## src/rtl/dram_ctrl_pkg.sv

```systemverilog
// dram_ctrl_pkg: shared types and helpers for the fast-page DRAM initiator.
//   state_t  - controller state encoding
//   dc_col / dc_row / dc_bank - slice a {bank, row, col} host address.
//     The address is passed zero-extended to 64 bits together with the
//     row/column width so one function serves any AWID/RWID instance.
package dram_ctrl_pkg;

  typedef enum logic [2:0] {
    ST_IDLE,
    ST_ROW,
    ST_COL,
    ST_CAS,
    ST_PRE,
    ST_CBR_CAS,
    ST_CBR_RAS
  } state_t;

  function automatic logic [63:0] dc_col(input logic [63:0] a, input int awid);
    return a & ((64'd1 << awid) - 64'd1);
  endfunction

  function automatic logic [63:0] dc_row(input logic [63:0] a, input int awid);
    return (a >> awid) & ((64'd1 << awid) - 64'd1);
  endfunction

  function automatic logic [63:0] dc_bank(input logic [63:0] a, input int awid);
    return a >> (2 * awid);
  endfunction

endpackage

```

## src/rtl/dram_refresh_timer.sv

```systemverilog
// dram_refresh_timer: free-running refresh interval counter.
//   clk      in   system clock
//   rst      in   asynchronous active-high reset
//   ref_take in   controller is starting a CBR refresh this edge
//   ref_pend out  a refresh is owed
// The counter wraps modulo REF_PERIOD; each wrap raises ref_pend. A wrap
// that lands while a refresh is already owed is simply absorbed.
module dram_refresh_timer #(
  parameter int REF_PERIOD = 256
) (
  input  logic clk,
  input  logic rst,
  input  logic ref_take,
  output logic ref_pend
);

  localparam int CW = $clog2(REF_PERIOD + 1);
  localparam logic [CW-1:0] LAST = CW'(REF_PERIOD - 1);

  logic [CW-1:0] cnt_q;
  logic          pend_q;
  logic          wrap;

  assign wrap     = (cnt_q == LAST);
  assign ref_pend = pend_q;

  always_ff @(posedge clk or posedge rst) begin
    if (rst) begin
      cnt_q  <= '0;
      pend_q <= 1'b0;
    end else begin
      cnt_q <= wrap ? '0 : cnt_q + CW'(1);
      // A fresh wrap wins over a take on the same edge so it is not lost.
      if (wrap)
        pend_q <= 1'b1;
      else if (ref_take)
        pend_q <= 1'b0;
    end
  end

endmodule

```

## src/rtl/dram_ctrl.sv

```systemverilog
// dram_ctrl: single-word fast-page DRAM initiator with CBR refresh.
//   clk, rst         clock, asynchronous active-high reset
//   req, rnw, addr   host request ({bank,row,col}), 1 = read
//   wdata, be        write data and byte enables
//   busy, ack, rdata controller status, completion pulse, read data
//   ma, ras_n, cas_n, we_n, dq_out, dq_oe, dq_in   DRAM pins
// Access: IDLE -> ROW -> COL -> CAS -> PRE -> IDLE.
// Refresh: IDLE -> CBR_CAS -> CBR_RAS -> PRE -> IDLE.
// Every pin and ack/rdata comes straight from a flop.
module dram_ctrl
  import dram_ctrl_pkg::*;
#(
  parameter int AWID       = 10,
  parameter int BYTES      = 2,
  parameter int NUM_RAS    = 2,
  parameter int T_RCD      = 2,
  parameter int T_CAS      = 2,
  parameter int T_RP       = 2,
  parameter int T_RAS_CBR  = 3,
  parameter int REF_PERIOD = 256
) (
  input  logic                                    clk,
  input  logic                                    rst,
  input  logic                                    req,
  input  logic                                    rnw,
  input  logic [2*AWID+$clog2(NUM_RAS)-1:0]       addr,
  input  logic [BYTES*8-1:0]                      wdata,
  input  logic [BYTES-1:0]                        be,
  output logic                                    busy,
  output logic                                    ack,
  output logic [BYTES*8-1:0]                      rdata,
  output logic [AWID-1:0]                         ma,
  output logic [NUM_RAS-1:0]                      ras_n,
  output logic [BYTES-1:0]                        cas_n,
  output logic                                    we_n,
  output logic [BYTES*8-1:0]                      dq_out,
  output logic                                    dq_oe,
  input  logic [BYTES*8-1:0]                      dq_in
);

  localparam int RWID = $clog2(NUM_RAS);
  localparam int DWID = BYTES * 8;

  // Terminal counts for the multi-cycle states (counter starts at 0).
  localparam logic [7:0] COL_LAST = 8'(T_RCD - 2);
  localparam logic [7:0] CAS_LAST = 8'(T_CAS - 1);
  localparam logic [7:0] PRE_LAST = 8'(T_RP - 1);
  localparam logic [7:0] CBR_LAST = 8'(T_RAS_CBR - 1);
  localparam logic [NUM_RAS-1:0] RAS_ONE = NUM_RAS'(1);

  state_t             state_q;
  logic [7:0]         cnt_q;
  logic               rnw_q;
  logic [AWID-1:0]    col_q;
  logic [DWID-1:0]    wdata_q;
  logic [BYTES-1:0]   be_q;
  logic               busy_q;
  logic               ack_q;
  logic [DWID-1:0]    rdata_q;
  logic [AWID-1:0]    ma_q;
  logic [NUM_RAS-1:0] ras_n_q;
  logic [BYTES-1:0]   cas_n_q;
  logic               we_n_q;
  logic [DWID-1:0]    dq_out_q;
  logic               dq_oe_q;

  logic               ref_pend;
  logic               ref_take;
  logic [AWID-1:0]    addr_row;
  logic [AWID-1:0]    addr_col;
  logic [RWID-1:0]    addr_bank;

  assign addr_row  = AWID'(dc_row(64'(addr), AWID));
  assign addr_col  = AWID'(dc_col(64'(addr), AWID));
  assign addr_bank = RWID'(dc_bank(64'(addr), AWID));

  // Refresh outranks a waiting host request whenever both meet in IDLE.
  assign ref_take = (state_q == ST_IDLE) && ref_pend;

  dram_refresh_timer #(
    .REF_PERIOD(REF_PERIOD)
  ) u_refresh_timer (
    .clk     (clk),
    .rst     (rst),
    .ref_take(ref_take),
    .ref_pend(ref_pend)
  );

  always_ff @(posedge clk or posedge rst) begin
    if (rst) begin
      state_q  <= ST_IDLE;
      cnt_q    <= '0;
      rnw_q    <= 1'b1;
      col_q    <= '0;
      wdata_q  <= '0;
      be_q     <= '0;
      busy_q   <= 1'b0;
      ack_q    <= 1'b0;
      rdata_q  <= '0;
      ma_q     <= '0;
      ras_n_q  <= '1;
      cas_n_q  <= '1;
      we_n_q   <= 1'b1;
      dq_out_q <= '0;
      dq_oe_q  <= 1'b0;
    end else begin
      ack_q <= 1'b0;
      case (state_q)
        ST_IDLE: begin
          if (ref_pend) begin
            cas_n_q <= '0;
            we_n_q  <= 1'b1;
            busy_q  <= 1'b1;
            state_q <= ST_CBR_CAS;
          end else if (req) begin
            rnw_q   <= rnw;
            col_q   <= addr_col;
            wdata_q <= wdata;
            be_q    <= be;
            ma_q    <= addr_row;
            ras_n_q <= ~(RAS_ONE << addr_bank);
            busy_q  <= 1'b1;
            state_q <= ST_ROW;
          end
        end
        ST_ROW: begin
          // Column goes out now so it has settled well before CAS falls.
          ma_q <= col_q;
          if (!rnw_q) begin
            we_n_q   <= 1'b0;
            dq_oe_q  <= 1'b1;
            dq_out_q <= wdata_q;
          end
          cnt_q   <= '0;
          state_q <= ST_COL;
        end
        ST_COL: begin
          if (cnt_q == COL_LAST) begin
            cas_n_q <= rnw_q ? '0 : ~be_q;
            cnt_q   <= '0;
            state_q <= ST_CAS;
          end else begin
            cnt_q <= cnt_q + 8'd1;
          end
        end
        ST_CAS: begin
          if (cnt_q == CAS_LAST) begin
            if (rnw_q)
              rdata_q <= dq_in;
            ras_n_q <= '1;
            cas_n_q <= '1;
            we_n_q  <= 1'b1;
            dq_oe_q <= 1'b0;
            ack_q   <= 1'b1;
            cnt_q   <= '0;
            state_q <= ST_PRE;
          end else begin
            cnt_q <= cnt_q + 8'd1;
          end
        end
        ST_PRE: begin
          if (cnt_q == PRE_LAST) begin
            busy_q  <= 1'b0;
            state_q <= ST_IDLE;
          end else begin
            cnt_q <= cnt_q + 8'd1;
          end
        end
        ST_CBR_CAS: begin
          ras_n_q <= '0;
          cnt_q   <= '0;
          state_q <= ST_CBR_RAS;
        end
        ST_CBR_RAS: begin
          if (cnt_q == CBR_LAST) begin
            ras_n_q <= '1;
            cas_n_q <= '1;
            cnt_q   <= '0;
            state_q <= ST_PRE;
          end else begin
            cnt_q <= cnt_q + 8'd1;
          end
        end
        default: begin
          busy_q  <= 1'b0;
          state_q <= ST_IDLE;
        end
      endcase
    end
  end

  assign busy   = busy_q;
  assign ack    = ack_q;
  assign rdata  = rdata_q;
  assign ma     = ma_q;
  assign ras_n  = ras_n_q;
  assign cas_n  = cas_n_q;
  assign we_n   = we_n_q;
  assign dq_out = dq_out_q;
  assign dq_oe  = dq_oe_q;

endmodule

```

## config.mk

```make
export PLATFORM = ihp-sg13g2
export DESIGN_NAME = dram_ctrl
export DESIGN_NICKNAME = d
export VERILOG_FILES = /design/src/rtl/dram_ctrl_pkg.sv /design/src/rtl/dram_refresh_timer.sv /design/src/rtl/dram_ctrl.sv
export SDC_FILE = /design/constraint.sdc
export NUM_CORES = 1
export LEC_CHECK = 0
export BUFFER_PORTS_ARGS = -buffer_cell sg13g2_buf_2
export CORE_ASPECT_RATIO = 1.5
export CORE_MARGIN = 20
export CORE_UTILIZATION = 45
export DETAILED_ROUTE_END_ITERATION = 6
export PLACE_DENSITY = 0.69
export RECOVER_POWER = 25
export SYNTH_ARGS = -nofsm -noshare
export SYNTH_HDL_FRONTEND = slang
export SYNTH_SLANG_ARGS = --single-unit
```

## constraint.sdc

```tcl
create_clock -name clk -period 4.5 [get_ports clk]
set_input_delay 0.225 -clock clk [delete_from_list [all_inputs] [get_ports clk]]
set_output_delay 0.225 -clock clk [all_outputs]
set_load 0.01 [all_outputs]
```

==> impl_metrics.ini, run 1 <==
[routing]
vias = 3074
postRouteAntennaNets = 0
drt-metal2-wl_mm = 8.191
first_iter_violations = 83
routed_wirelength_mm = 14.59
wl_per_cell_microns = 28.56
vias_per_cell = 6.016
first_pass_iters = 4
routed-wl-metal4_microns = 352
drc_errors = 0
routed-wl-metal3_mm = 6.050

[place]
portBuffers = 108
place_congestion = 0.5431
postPlaceCellArea_sq_um = 9079
hpwl_mm = 11.74

[synth]
muxShareOfSynthArea_pct = 18.57
ys_seq_area_share_pct = 61.13
synth_top_area_cell = dfrbpq_1
yosys.area_share.simple_pct = 9.147
ys_warn_count = 1
synth_compound_area_share_pct = 5.429
ys_ff_latch = 100
synth_top_area_share_pct = 61.13
synth_nets = 412
postSynthCellCount = 353
synth_area_sq_um = 8014
avgSynthCellArea_sq_um = 22.70
synthDistinctLibCells = 31
ys.flop_type = dfrbpq_1
synth_xor_area_share_pct = 2.355
synth_comb_area_leader = multiplexers
yosys-top-cells-area = dfrbpq_1 61%, mux2_1 19%, o21ai_1 2.2%

[timing]
fmax_ghz = 0.5249
timing.final.crit_share_pct = 42.34
tns_ps = 0
drv_fanout = 1
final_max_slew_viol_count = 0
slew_headroom_pct = 88.15
hold_viol = 0
tightestPinTransition_ps = 297.1
fin_worst_skew_ps = 7.501
rsz0062_at_grt = false
post-route-min-period_ps = 1905
setup_violations = 0

[layout]
final_layout_size_suffix_gt1_share_pct = 21.53
fillers = 903
antenna_cells = 0
area_growth_pct = 22.98
nets = 560
final_area_sq_um = 9856

[clock_network]
numClockSinks = 100
cts_buffer_depth = 2
cts_root_buf = buf_8
cts_buffers = 17
path_clk_slew_ps = 30
clkLatencyLatePin_ps = 300
cts_tree = done
cts-resized-gates = 0
cts_max_level = 4
cts_hold_buf = 0
cts_setup_buffers = 0

[power_and_ir_drop]
pwr_density_cell_nw_per_um2 = 327.5
p_leak_nw = 526.8
irDropWorstVdd_uv = 2863
switching_share_pct = 20.92
p_switching_w = 0.0006753
combinationalPowerShare_pct = 19.2
p_int_w = 0.002552
pwr-share-clk_pct = 24.6
p_seq_share_pct = 56.2

[floorplan]
start_util_pct = 46.53
pin_count = 109
rows = 42
fp.dieH_microns = 203.4
core_sq_um = 17220
die_w_microns = 149.0
taps = 0
dieArea_sq_um = 30310

[global_routing]
grtUsagemetal3_pct = 9.646
grtUsageTotal_pct = 6.633
grt.overflow.total = 0
grt_max_degree = 17
grt_use_metal2_pct = 17.75
antenna_found_initial = 0
busiest_layer = Metal2
grt_pass1_wl_mm = 22.11
grt_pass1_vias = 3248
grt_util_metal4_pct = 0

[run_status]
run_status = complete, but fails checks
failed_checks = fanout limit

[min_path]
hold_path.class = in -> reg

[setup_path]
cp.required_ps = 4680
end_kind = flop
cp_common_cell = buf_1
max_stage_delay_ps = 280
cp.arrival_ps = 2080
critical-path-slowest-cell = nand2_1
critPathKind = reg -> reg
startpoint_type = flop
crit_chain = nor3_1 > nand2_1 > buf_1 > buf_1 > buf_1 > buf_1 > mux2_1 > mux2_1
path_max_fanout = 8

[run]
cap_violations = 0
layer usage:
metal	up-vias	part of all wire [%]
Metal2	1380	56
Metal3	70	41
Metal4	0	2.4
Metal5	-	0
Metal1	1624	-
cells in the final DEF, fill, tap and decap left out, types with 7 or more instances in the layout:
cell,synthesis,routed
nand3_1,7,7
buf_1,6,57
inv_1,16,28
dfrbpq_1,100,100
buf_16,0,16
a22oi_1,10,10
nand2_1,15,15
nor2_1,18,18
xnor2_1,10,10
buf_2,3,87
o21ai_1,19,19
mux2_1,82,82
a21oi_1,11,11
and2_1,7,7
nor3_1,8,8
power groups by stage:
stage	Combinational, W	Sequential, W	Clock (W)
after detailed placement	0.000641	0.00183	0
after CTS	0.000645	0.00182	0.000808
after global routing	0.000687	0.00185	0.000838
after floorplan	0.000377	0.00183	0
final	0.000620	0.00181	0.000795
after global placement	0.000630	0.00182	0
cell families after synthesis:
group | Yosys count
simple gates | 82
flops | 100
compound gates | 44
xor+xnor | 13
buf+inv | 32
mux | 82
sequential cells by signal, indices dropped and copies added, names as in the netlist, 2 cells and up:
signal                 flops
col_q                     10
ma                        10
cas_n                      2
wdata_q                   16
cnt_q                      8
rdata                     16
dq_out                    16
state_q                    3
u_refresh_timer.cnt_q      9
be_q                       2
ras_n                      2
area by class of cell:
class | instances | area (sq um) | area share (%)
multi-input combinational | 221 | 2845 | 28.87
inverter | 17 | 94.35 | 0.9573
sequential | 100 | 4899 | 49.71
clock buffer | 17 | 749.3 | 7.603
clock inverter | 12 | 65.32 | 0.6627
timing repair buffer | 144 | 1203 | 12.21
per-stage QoR:
stage | hold WS, ps | std cells | setup WS [ps] | power (W) | utilization (%)
final | 78.16 | 511 | 2595 | 0.003227 | 57.23
after global routing | 74.26 | 511 | 2440 | 0.003371 | 57.23
after CTS | 65.28 | 511 | 2598 | 0.003273 | 57.45
after detailed placement | 268.0 | 482 | 2564 | 0.002468 | 52.72
after global placement | 264.4 | 482 | 2627 | 0.002450 | 52.72
after floorplan | 255.9 | 353 | 2345 | 0.002202 | -
Yosys cell counts (2+ instances only):
cell type    n
and4_1       2
and2_1       7
nor2b_1      6
nand2b_1     3
nor3_1       8
xor2_1       3
a21o_1       2
a21oi_1     11
nor2_1      18
nand2_2      2
buf_2        3
buf_1        6
mux2_1      82
nand2_1     15
buf_4        4
nand4_1      5
a221oi_1     2
inv_1       16
dfrbpq_1   100
o21ai_1     19
a22oi_1     10
xnor2_1     10
buf_8        2
or2_1        4
nand3_1      7
critical path, delay by kind of cell (launching register included):
kind                   cells  cell delay (ps)
multiplexers               2              280
flip-flops                 1              220
AND/OR/NAND/NOR            2              460
buffers and inverters      4              830
worst paths after layout:
path                                                    start                                    to  slack, ps  cells after the start
max reg2reg                            state_q[0]$_DFFE_PP0P_                     ma[3]$_DFFE_PP0P_       2590                      8
min in group asynchronous                                 rst                  rdata[4]$_DFFE_PP0P_        230                      2
min                                                       rnw                     rnw_q$_DFFE_PP1P_         80                      2
min reg2reg                u_refresh_timer.cnt_q[8]$_DFF_PP0_  u_refresh_timer.ref_pend$_DFFE_PP0P_        280                      1
max                                    state_q[0]$_DFFE_PP0P_                     ma[3]$_DFFE_PP0P_       2590                      8
max in group asynchronous                                 rst                     ma[7]$_DFFE_PP0P_       3400                      6
Power figures use the tool's default switching activity.
==> inputs of run 2 (changes only) <==
PLACE_DENSITY = 0.72   (was 0.69)
clock period = 1.75 ns   (was 4.5 ns; I/O delays follow)
==> run 2 against run 1 <==
Against the previous run:
- the run still ends with fanout limit unresolved
- cell count is 10% higher
- worst hold slack better by 2.2 ps
- register-to-register slack worse by 2300 ps
- clock-buffer cell count unchanged
- critical path type unchanged
- critical endpoint is now rdata[3]$_DFFE_PP0P_
- largest cell class unchanged
==> impl_metrics.ini, run 2 (synthesized netlist as in run 1, its figures left out) <==
[floorplan]
fp.dieH_microns = 203.4
taps = 0
dieArea_sq_um = 30310
die_w_microns = 149.0
rows = 42
core_sq_um = 17220
start_util_pct = 46.53
pin_count = 109

[setup_path]
startpoint_type = flop
rrSetupSlack_ps = 340
crit_chain = nor2b_1 > nand4_1 > nor2_2 > buf_1 > mux2_1
cp.arrival_ps = 1590
reg2reg_depth = 5
path_max_fanout = 8
max_stage_delay_ps = 260
r2r_end = rdata[3]$_DFFE_PP0P_
cp.required_ps = 1930
critPathKind = reg -> reg
end_kind = flop
critical-path-slowest-cell = buf_1
r2r_start = cnt_q[0]$_DFFE_PP0P_

[timing]
fin_ws_ps = 339.2
whs_ps = 80.38
slew_headroom_pct = 88.12
post-route-min-period_ps = 1411
fmax_ghz = 0.7088
rsz0062_at_grt = false
tightestPinTransition_ps = 297.9
drv_fanout = 1
setup_violations = 0
fin_worst_skew_ps = 10.29
final_max_slew_viol_count = 0
hold_viol = 0
tns_ps = 0
timing.final.crit_share_pct = 80.62

[place]
portBuffers = 108
postPlaceCellArea_sq_um = 9136
place_inst = 489
place_ws_ps = 322.8
hpwl_mm = 11.93
place_congestion = 0.5260

[power_and_ir_drop]
p_seq_share_pct = 55.3
irDropWorstVdd_uv = 9940
combinationalPowerShare_pct = 20.3
p_switching_w = 0.001798
pwr_density_cell_nw_per_um2 = 792.1
p_leak_nw = 501.8
switching_share_pct = 21.26
p_int_w = 0.006661
pwr-share-clk_pct = 24.4

[min_path]
hold_path_startpoint = addr[13]
whs_path_depth = 3
worstHoldEndpoint = ma[3]$_DFFE_PP0P_
hold_path.class = in -> reg

[clock_network]
cts-resized-gates = 0
cts_root_buf = buf_8
cts_max_level = 4
cts_buffers = 17
path_clk_slew_ps = 30
cts_buffer_depth = 2
numClockSinks = 100
cts_tree = done
clkLatencyLatePin_ps = 300

[layout]
area_growth_pct = 33.26
final_common_cell = buf_2
fillers = 822
final_cells = 563
antenna_cells = 0
final_area_sq_um = 10680
mostFrequentLayoutCells = 108 x buf_2, 100 x dfrbpq_1, 82 x mux2_1
final_layout_size_suffix_gt1_share_pct = 23.27
nets = 612

[routing]
drc_errors = 0
drt-metal2-wl_mm = 9.023
vias_per_cell = 5.837
postRouteAntennaNets = 0
routed-wl-metal3_mm = 6.418
vias = 3286
wl_per_cell_microns = 27.99
first_pass_iters = 4
first_iter_violations = 188
routed-wl-metal4_microns = 317
routed_wirelength_mm = 15.76

[global_routing]
grt.overflow.total = 0
antenna_found_initial = 0
grtUsageTotal_pct = 7.149
grt_max_degree = 17
grt_pass1_wl_mm = 24.21
grt_pass1_vias = 3506

[run]
cap_violations = 0

[run_status]
failed_checks = fanout limit
run_status = complete, but fails checks
==> run 2: changes by cell type in the layout (fill, tap and decap cells not counted), sizes merged <==
cell,before,now
dlygate4sd3,0,45
buf,161,168
==> run 2: stage by stage <==
step	total power [W]	utilization, %
6_report	0.008460	62.01
3_3_place_gp	0.006306	53.04
5_1_grt	0.008824	62.01
2_1_floorplan	0.005651	-
3_5_place_dp	0.006352	53.04
4_1_cts	0.008509	62.04
==> run 2: worst max-delay path, delay by kind of cell (launching register included) <==
| kind | cells | cell delay, ps |
|---|---|---|
| multiplexers | 1 | 210 |
| flip-flops | 1 | 230 |
| AND/OR/NAND/NOR | 3 | 600 |
| buffers and inverters | 1 | 260 |
==> run 2: what timing repair did <==
item                                   in CTS  in global routing
hold buffers                               45                  0
endpoints found under the hold margin      45                  0
setup buffers                               0                  0
==> run 2: layer usage <==
layer | vias to the layer above | part of all wire, % | global-route usage [%]
Metal3 | 68 | 41 | 10.23
Metal1 | 1727 | - | -
Metal4 | 0 | 2.0 | 0
Metal5 | - | 0 | 0
Metal2 | 1491 | 57 | 19.34
==> run 2: cell type report <==
type	instances	area, sq um	area share [%]
Sequential cell	100	4899	45.87
Multi-Input combinational cell	221	2845	26.64
Clock inverter	12	65.32	0.6116
Timing Repair Buffer	196	2027	18.98
Inverter	17	94.35	0.8834
Clock buffer	17	749.3	7.017
==> run 2: power groups by stage <==
| stage | sequential [W] | clock (W) | combinational [W] |
|---|---|---|---|
| 6_report | 0.00468 | 0.00206 | 0.00172 |
| 3_5_place_dp | 0.00471 | 0 | 0.00164 |
| 3_3_place_gp | 0.00469 | 0 | 0.00162 |
| 5_1_grt | 0.00476 | 0.00219 | 0.00188 |
| 4_1_cts | 0.00468 | 0.00210 | 0.00173 |
| 2_1_floorplan | 0.00468 | 0 | 0.000969 |
==> run 2: worst max-delay path by stage <==
| stage | endpoint | from | slack (ps) |
|---|---|---|---|
| after floorplan | ack$_DFF_PP0_ | rst | 580 |
| after global placement | rdata[8]$_DFFE_PP0P_ | cnt_q[0]$_DFFE_PP0P_ | 380 |
| after detailed placement | rdata[6]$_DFFE_PP0P_ | cnt_q[0]$_DFFE_PP0P_ | 320 |
| after CTS | rdata[6]$_DFFE_PP0P_ | cnt_q[0]$_DFFE_PP0P_ | 350 |
| after global routing | dq_out[8]$_DFFE_PP0P_ | state_q[0]$_DFFE_PP0P_ | 240 |
| final | rdata[3]$_DFFE_PP0P_ | cnt_q[0]$_DFFE_PP0P_ | 340 |
==> inputs of run 3 (changes only) <==
PLACE_DENSITY = 0.69   (was 0.72)
clock period = 1.4 ns   (was 1.75 ns; I/O delays follow)
==> run 3 against run 2 <==
Against the previous run:
- the run still ends with fanout limit unresolved
- sequential power grew 25%
- clock power up 25%
- die area stayed put
- power grew 26%
- clock-buffer cell count stayed put
- combinational power is 29% higher
==> impl_metrics.ini, run 3 (synthesized netlist as in run 1, its figures left out) <==
[clock_network]
cts_buffers = 17
cts_root_buf = buf_8
cts_setup_buffers = 0
clkLatencyLatePin_ps = 300
cts_buffer_depth = 2
numClockSinks = 100
path_clk_slew_ps = 30
cts_hold_buf = 45
cts_max_level = 4
cts_tree = done
cts-resized-gates = 0

[layout]
nets = 618
final_layout_size_suffix_gt1_share_pct = 24.78
fillers = 829
mostFrequentLayoutCells = 115 x buf_2, 100 x dfrbpq_1, 82 x mux2_1
post-route-util_pct = 62.57
multi_input_area_sq_um = 2845
antenna_cells = 0
final_common_cell = buf_2
regArea_sq_um = 4899
final_area_sq_um = 10780
area_growth_pct = 34.46

[global_routing]
grt_max_degree = 17
grtUsageTotal_pct = 7.450
grt_pass1_vias = 3614
grt.overflow.total = 0
antenna_found_initial = 0
grt_pass1_wl_mm = 25.17

[routing]
routed-wl-metal4_microns = 656
routed_wirelength_mm = 16.10
first_iter_violations = 198
top_layer = Metal4
drc_errors = 0
routed-wl-metal3_mm = 6.630
wl_per_cell_microns = 28.29
vias_per_cell = 5.870
first_pass_iters = 4
vias = 3340
drt-metal2-wl_mm = 8.812
postRouteAntennaNets = 0

[power_and_ir_drop]
p_seq_share_pct = 55.0
pwr_density_cell_nw_per_um2 = 987.5
p_leak_nw = 493.0
combinationalPowerShare_pct = 20.8
switching_share_pct = 21.30
p_int_w = 0.008374
pwr-share-clk_pct = 24.1
p_switching_w = 0.002266
irDropWorstVdd_uv = 10290

[setup_path]
crit_chain = buf_1 > buf_1 > nor2_1 > a21o_1 > a21oi_1 > mux2_1
cp.arrival_ps = 1430
cp_common_cell = buf_1
path_max_fanout = 8
startpoint_type = flop
max_stage_delay_ps = 270
end_kind = flop
cp.required_ps = 1580
critPathTopFamily = buffers and inverters
critPathKind = reg -> reg
critPathBufInv = 2
critical-path-slowest-cell = dfrbpq_1

[timing]
timing.final.crit_share_pct = 89.62
fin_ws_ps = 145.3
setup_violations = 0
tightestPinTransition_ps = 241.4
fin_worst_skew_ps = 6.408
slew_headroom_pct = 90.37
final_max_slew_viol_count = 0
drv_fanout = 1
post-route-min-period_ps = 1255
fmax_ghz = 0.7970
tns_ps = 0
hold_viol = 0
rsz0062_at_grt = false

[floorplan]
pin_count = 109
fp.dieH_microns = 203.4
rows = 42
dieArea_sq_um = 30310
start_util_pct = 46.53
die_w_microns = 149.0
taps = 0
core_sq_um = 17220

[run_status]
failed_checks = fanout limit
run_status = complete, but fails checks

[place]
postPlaceCellArea_sq_um = 9233
portBuffers = 108
place_congestion = 0.5418
place_ws_ps = 135.5
hpwl_mm = 12.35

[min_path]
hold_path.class = in -> reg

[run]
cap_violations = 0
-- run 3: cell count changes in the layout (fill, tap and decap cells not counted), sizes merged --
cell,delta
buf,+6
-- run 3: worst min-delay path, stage by stage --
cell and delay (ps):
buf_2 50, mux2_1 90, mux2_1 90
-- run 3: layer usage --
metal,vias up,track usage [%]
Metal3,86,10.76
Metal1,1733,-
Metal2,1521,19.92
Metal5,-,0
Metal4,0,0.1048
-- run 3: path summary, 6_finish.rpt --
kind,depth (start not counted),start,slack [ps],end
setup / recovery,6,state_q[2]$_DFFE_PP0P_,150,ras_n[0]$_DFFE_PP1P_
hold / removal,3,addr[11],60,ma[1]$_DFFE_PP0P_
setup reg to reg,6,state_q[2]$_DFFE_PP0P_,150,ras_n[0]$_DFFE_PP1P_
hold reg to reg,1,u_refresh_timer.cnt_q[8]$_DFF_PP0_,270,u_refresh_timer.ref_pend$_DFFE_PP0P_
max in group asynchronous,4,rst,740,col_q[9]$_DFFE_PP0P_
min in group asynchronous,2,rst,110,wdata_q[3]$_DFFE_PP0P_
-- run 3: power groups by stage --
| stage | Combinational, W | Clock [W] | Sequential (W) |
|---|---|---|---|
| 2_1_floorplan | 0.00121 | 0 | 0.00585 |
| 3_3_place_gp | 0.00209 | 0 | 0.00588 |
| 3_5_place_dp | 0.00214 | 0 | 0.00591 |
| 4_1_cts | 0.00223 | 0.00261 | 0.00588 |
| 5_1_grt | 0.00244 | 0.00271 | 0.00597 |
| 6_report | 0.00222 | 0.00257 | 0.00586 |
-- run 3: area by class of cell --
type	count	share of cell area (%)
Multi-Input combinational cell	221	26.40
Clock inverter	12	0.6062
Clock buffer	17	6.954
Sequential cell	100	45.46
Inverter	17	0.8756
Timing Repair Buffer	202	19.70
-- run 3: metrics by stage --
stage | total power (W) | hold slack (ps) | std cells
finish | 0.01064 | 60.96 | 569
global route | 0.01112 | 38.54 | 569
detailed placement | 0.008042 | 218.2 | 495
floorplan | 0.007064 | 151.7 | 353
global placement | 0.007962 | 220.8 | 495
CTS | 0.01071 | 35.21 | 569
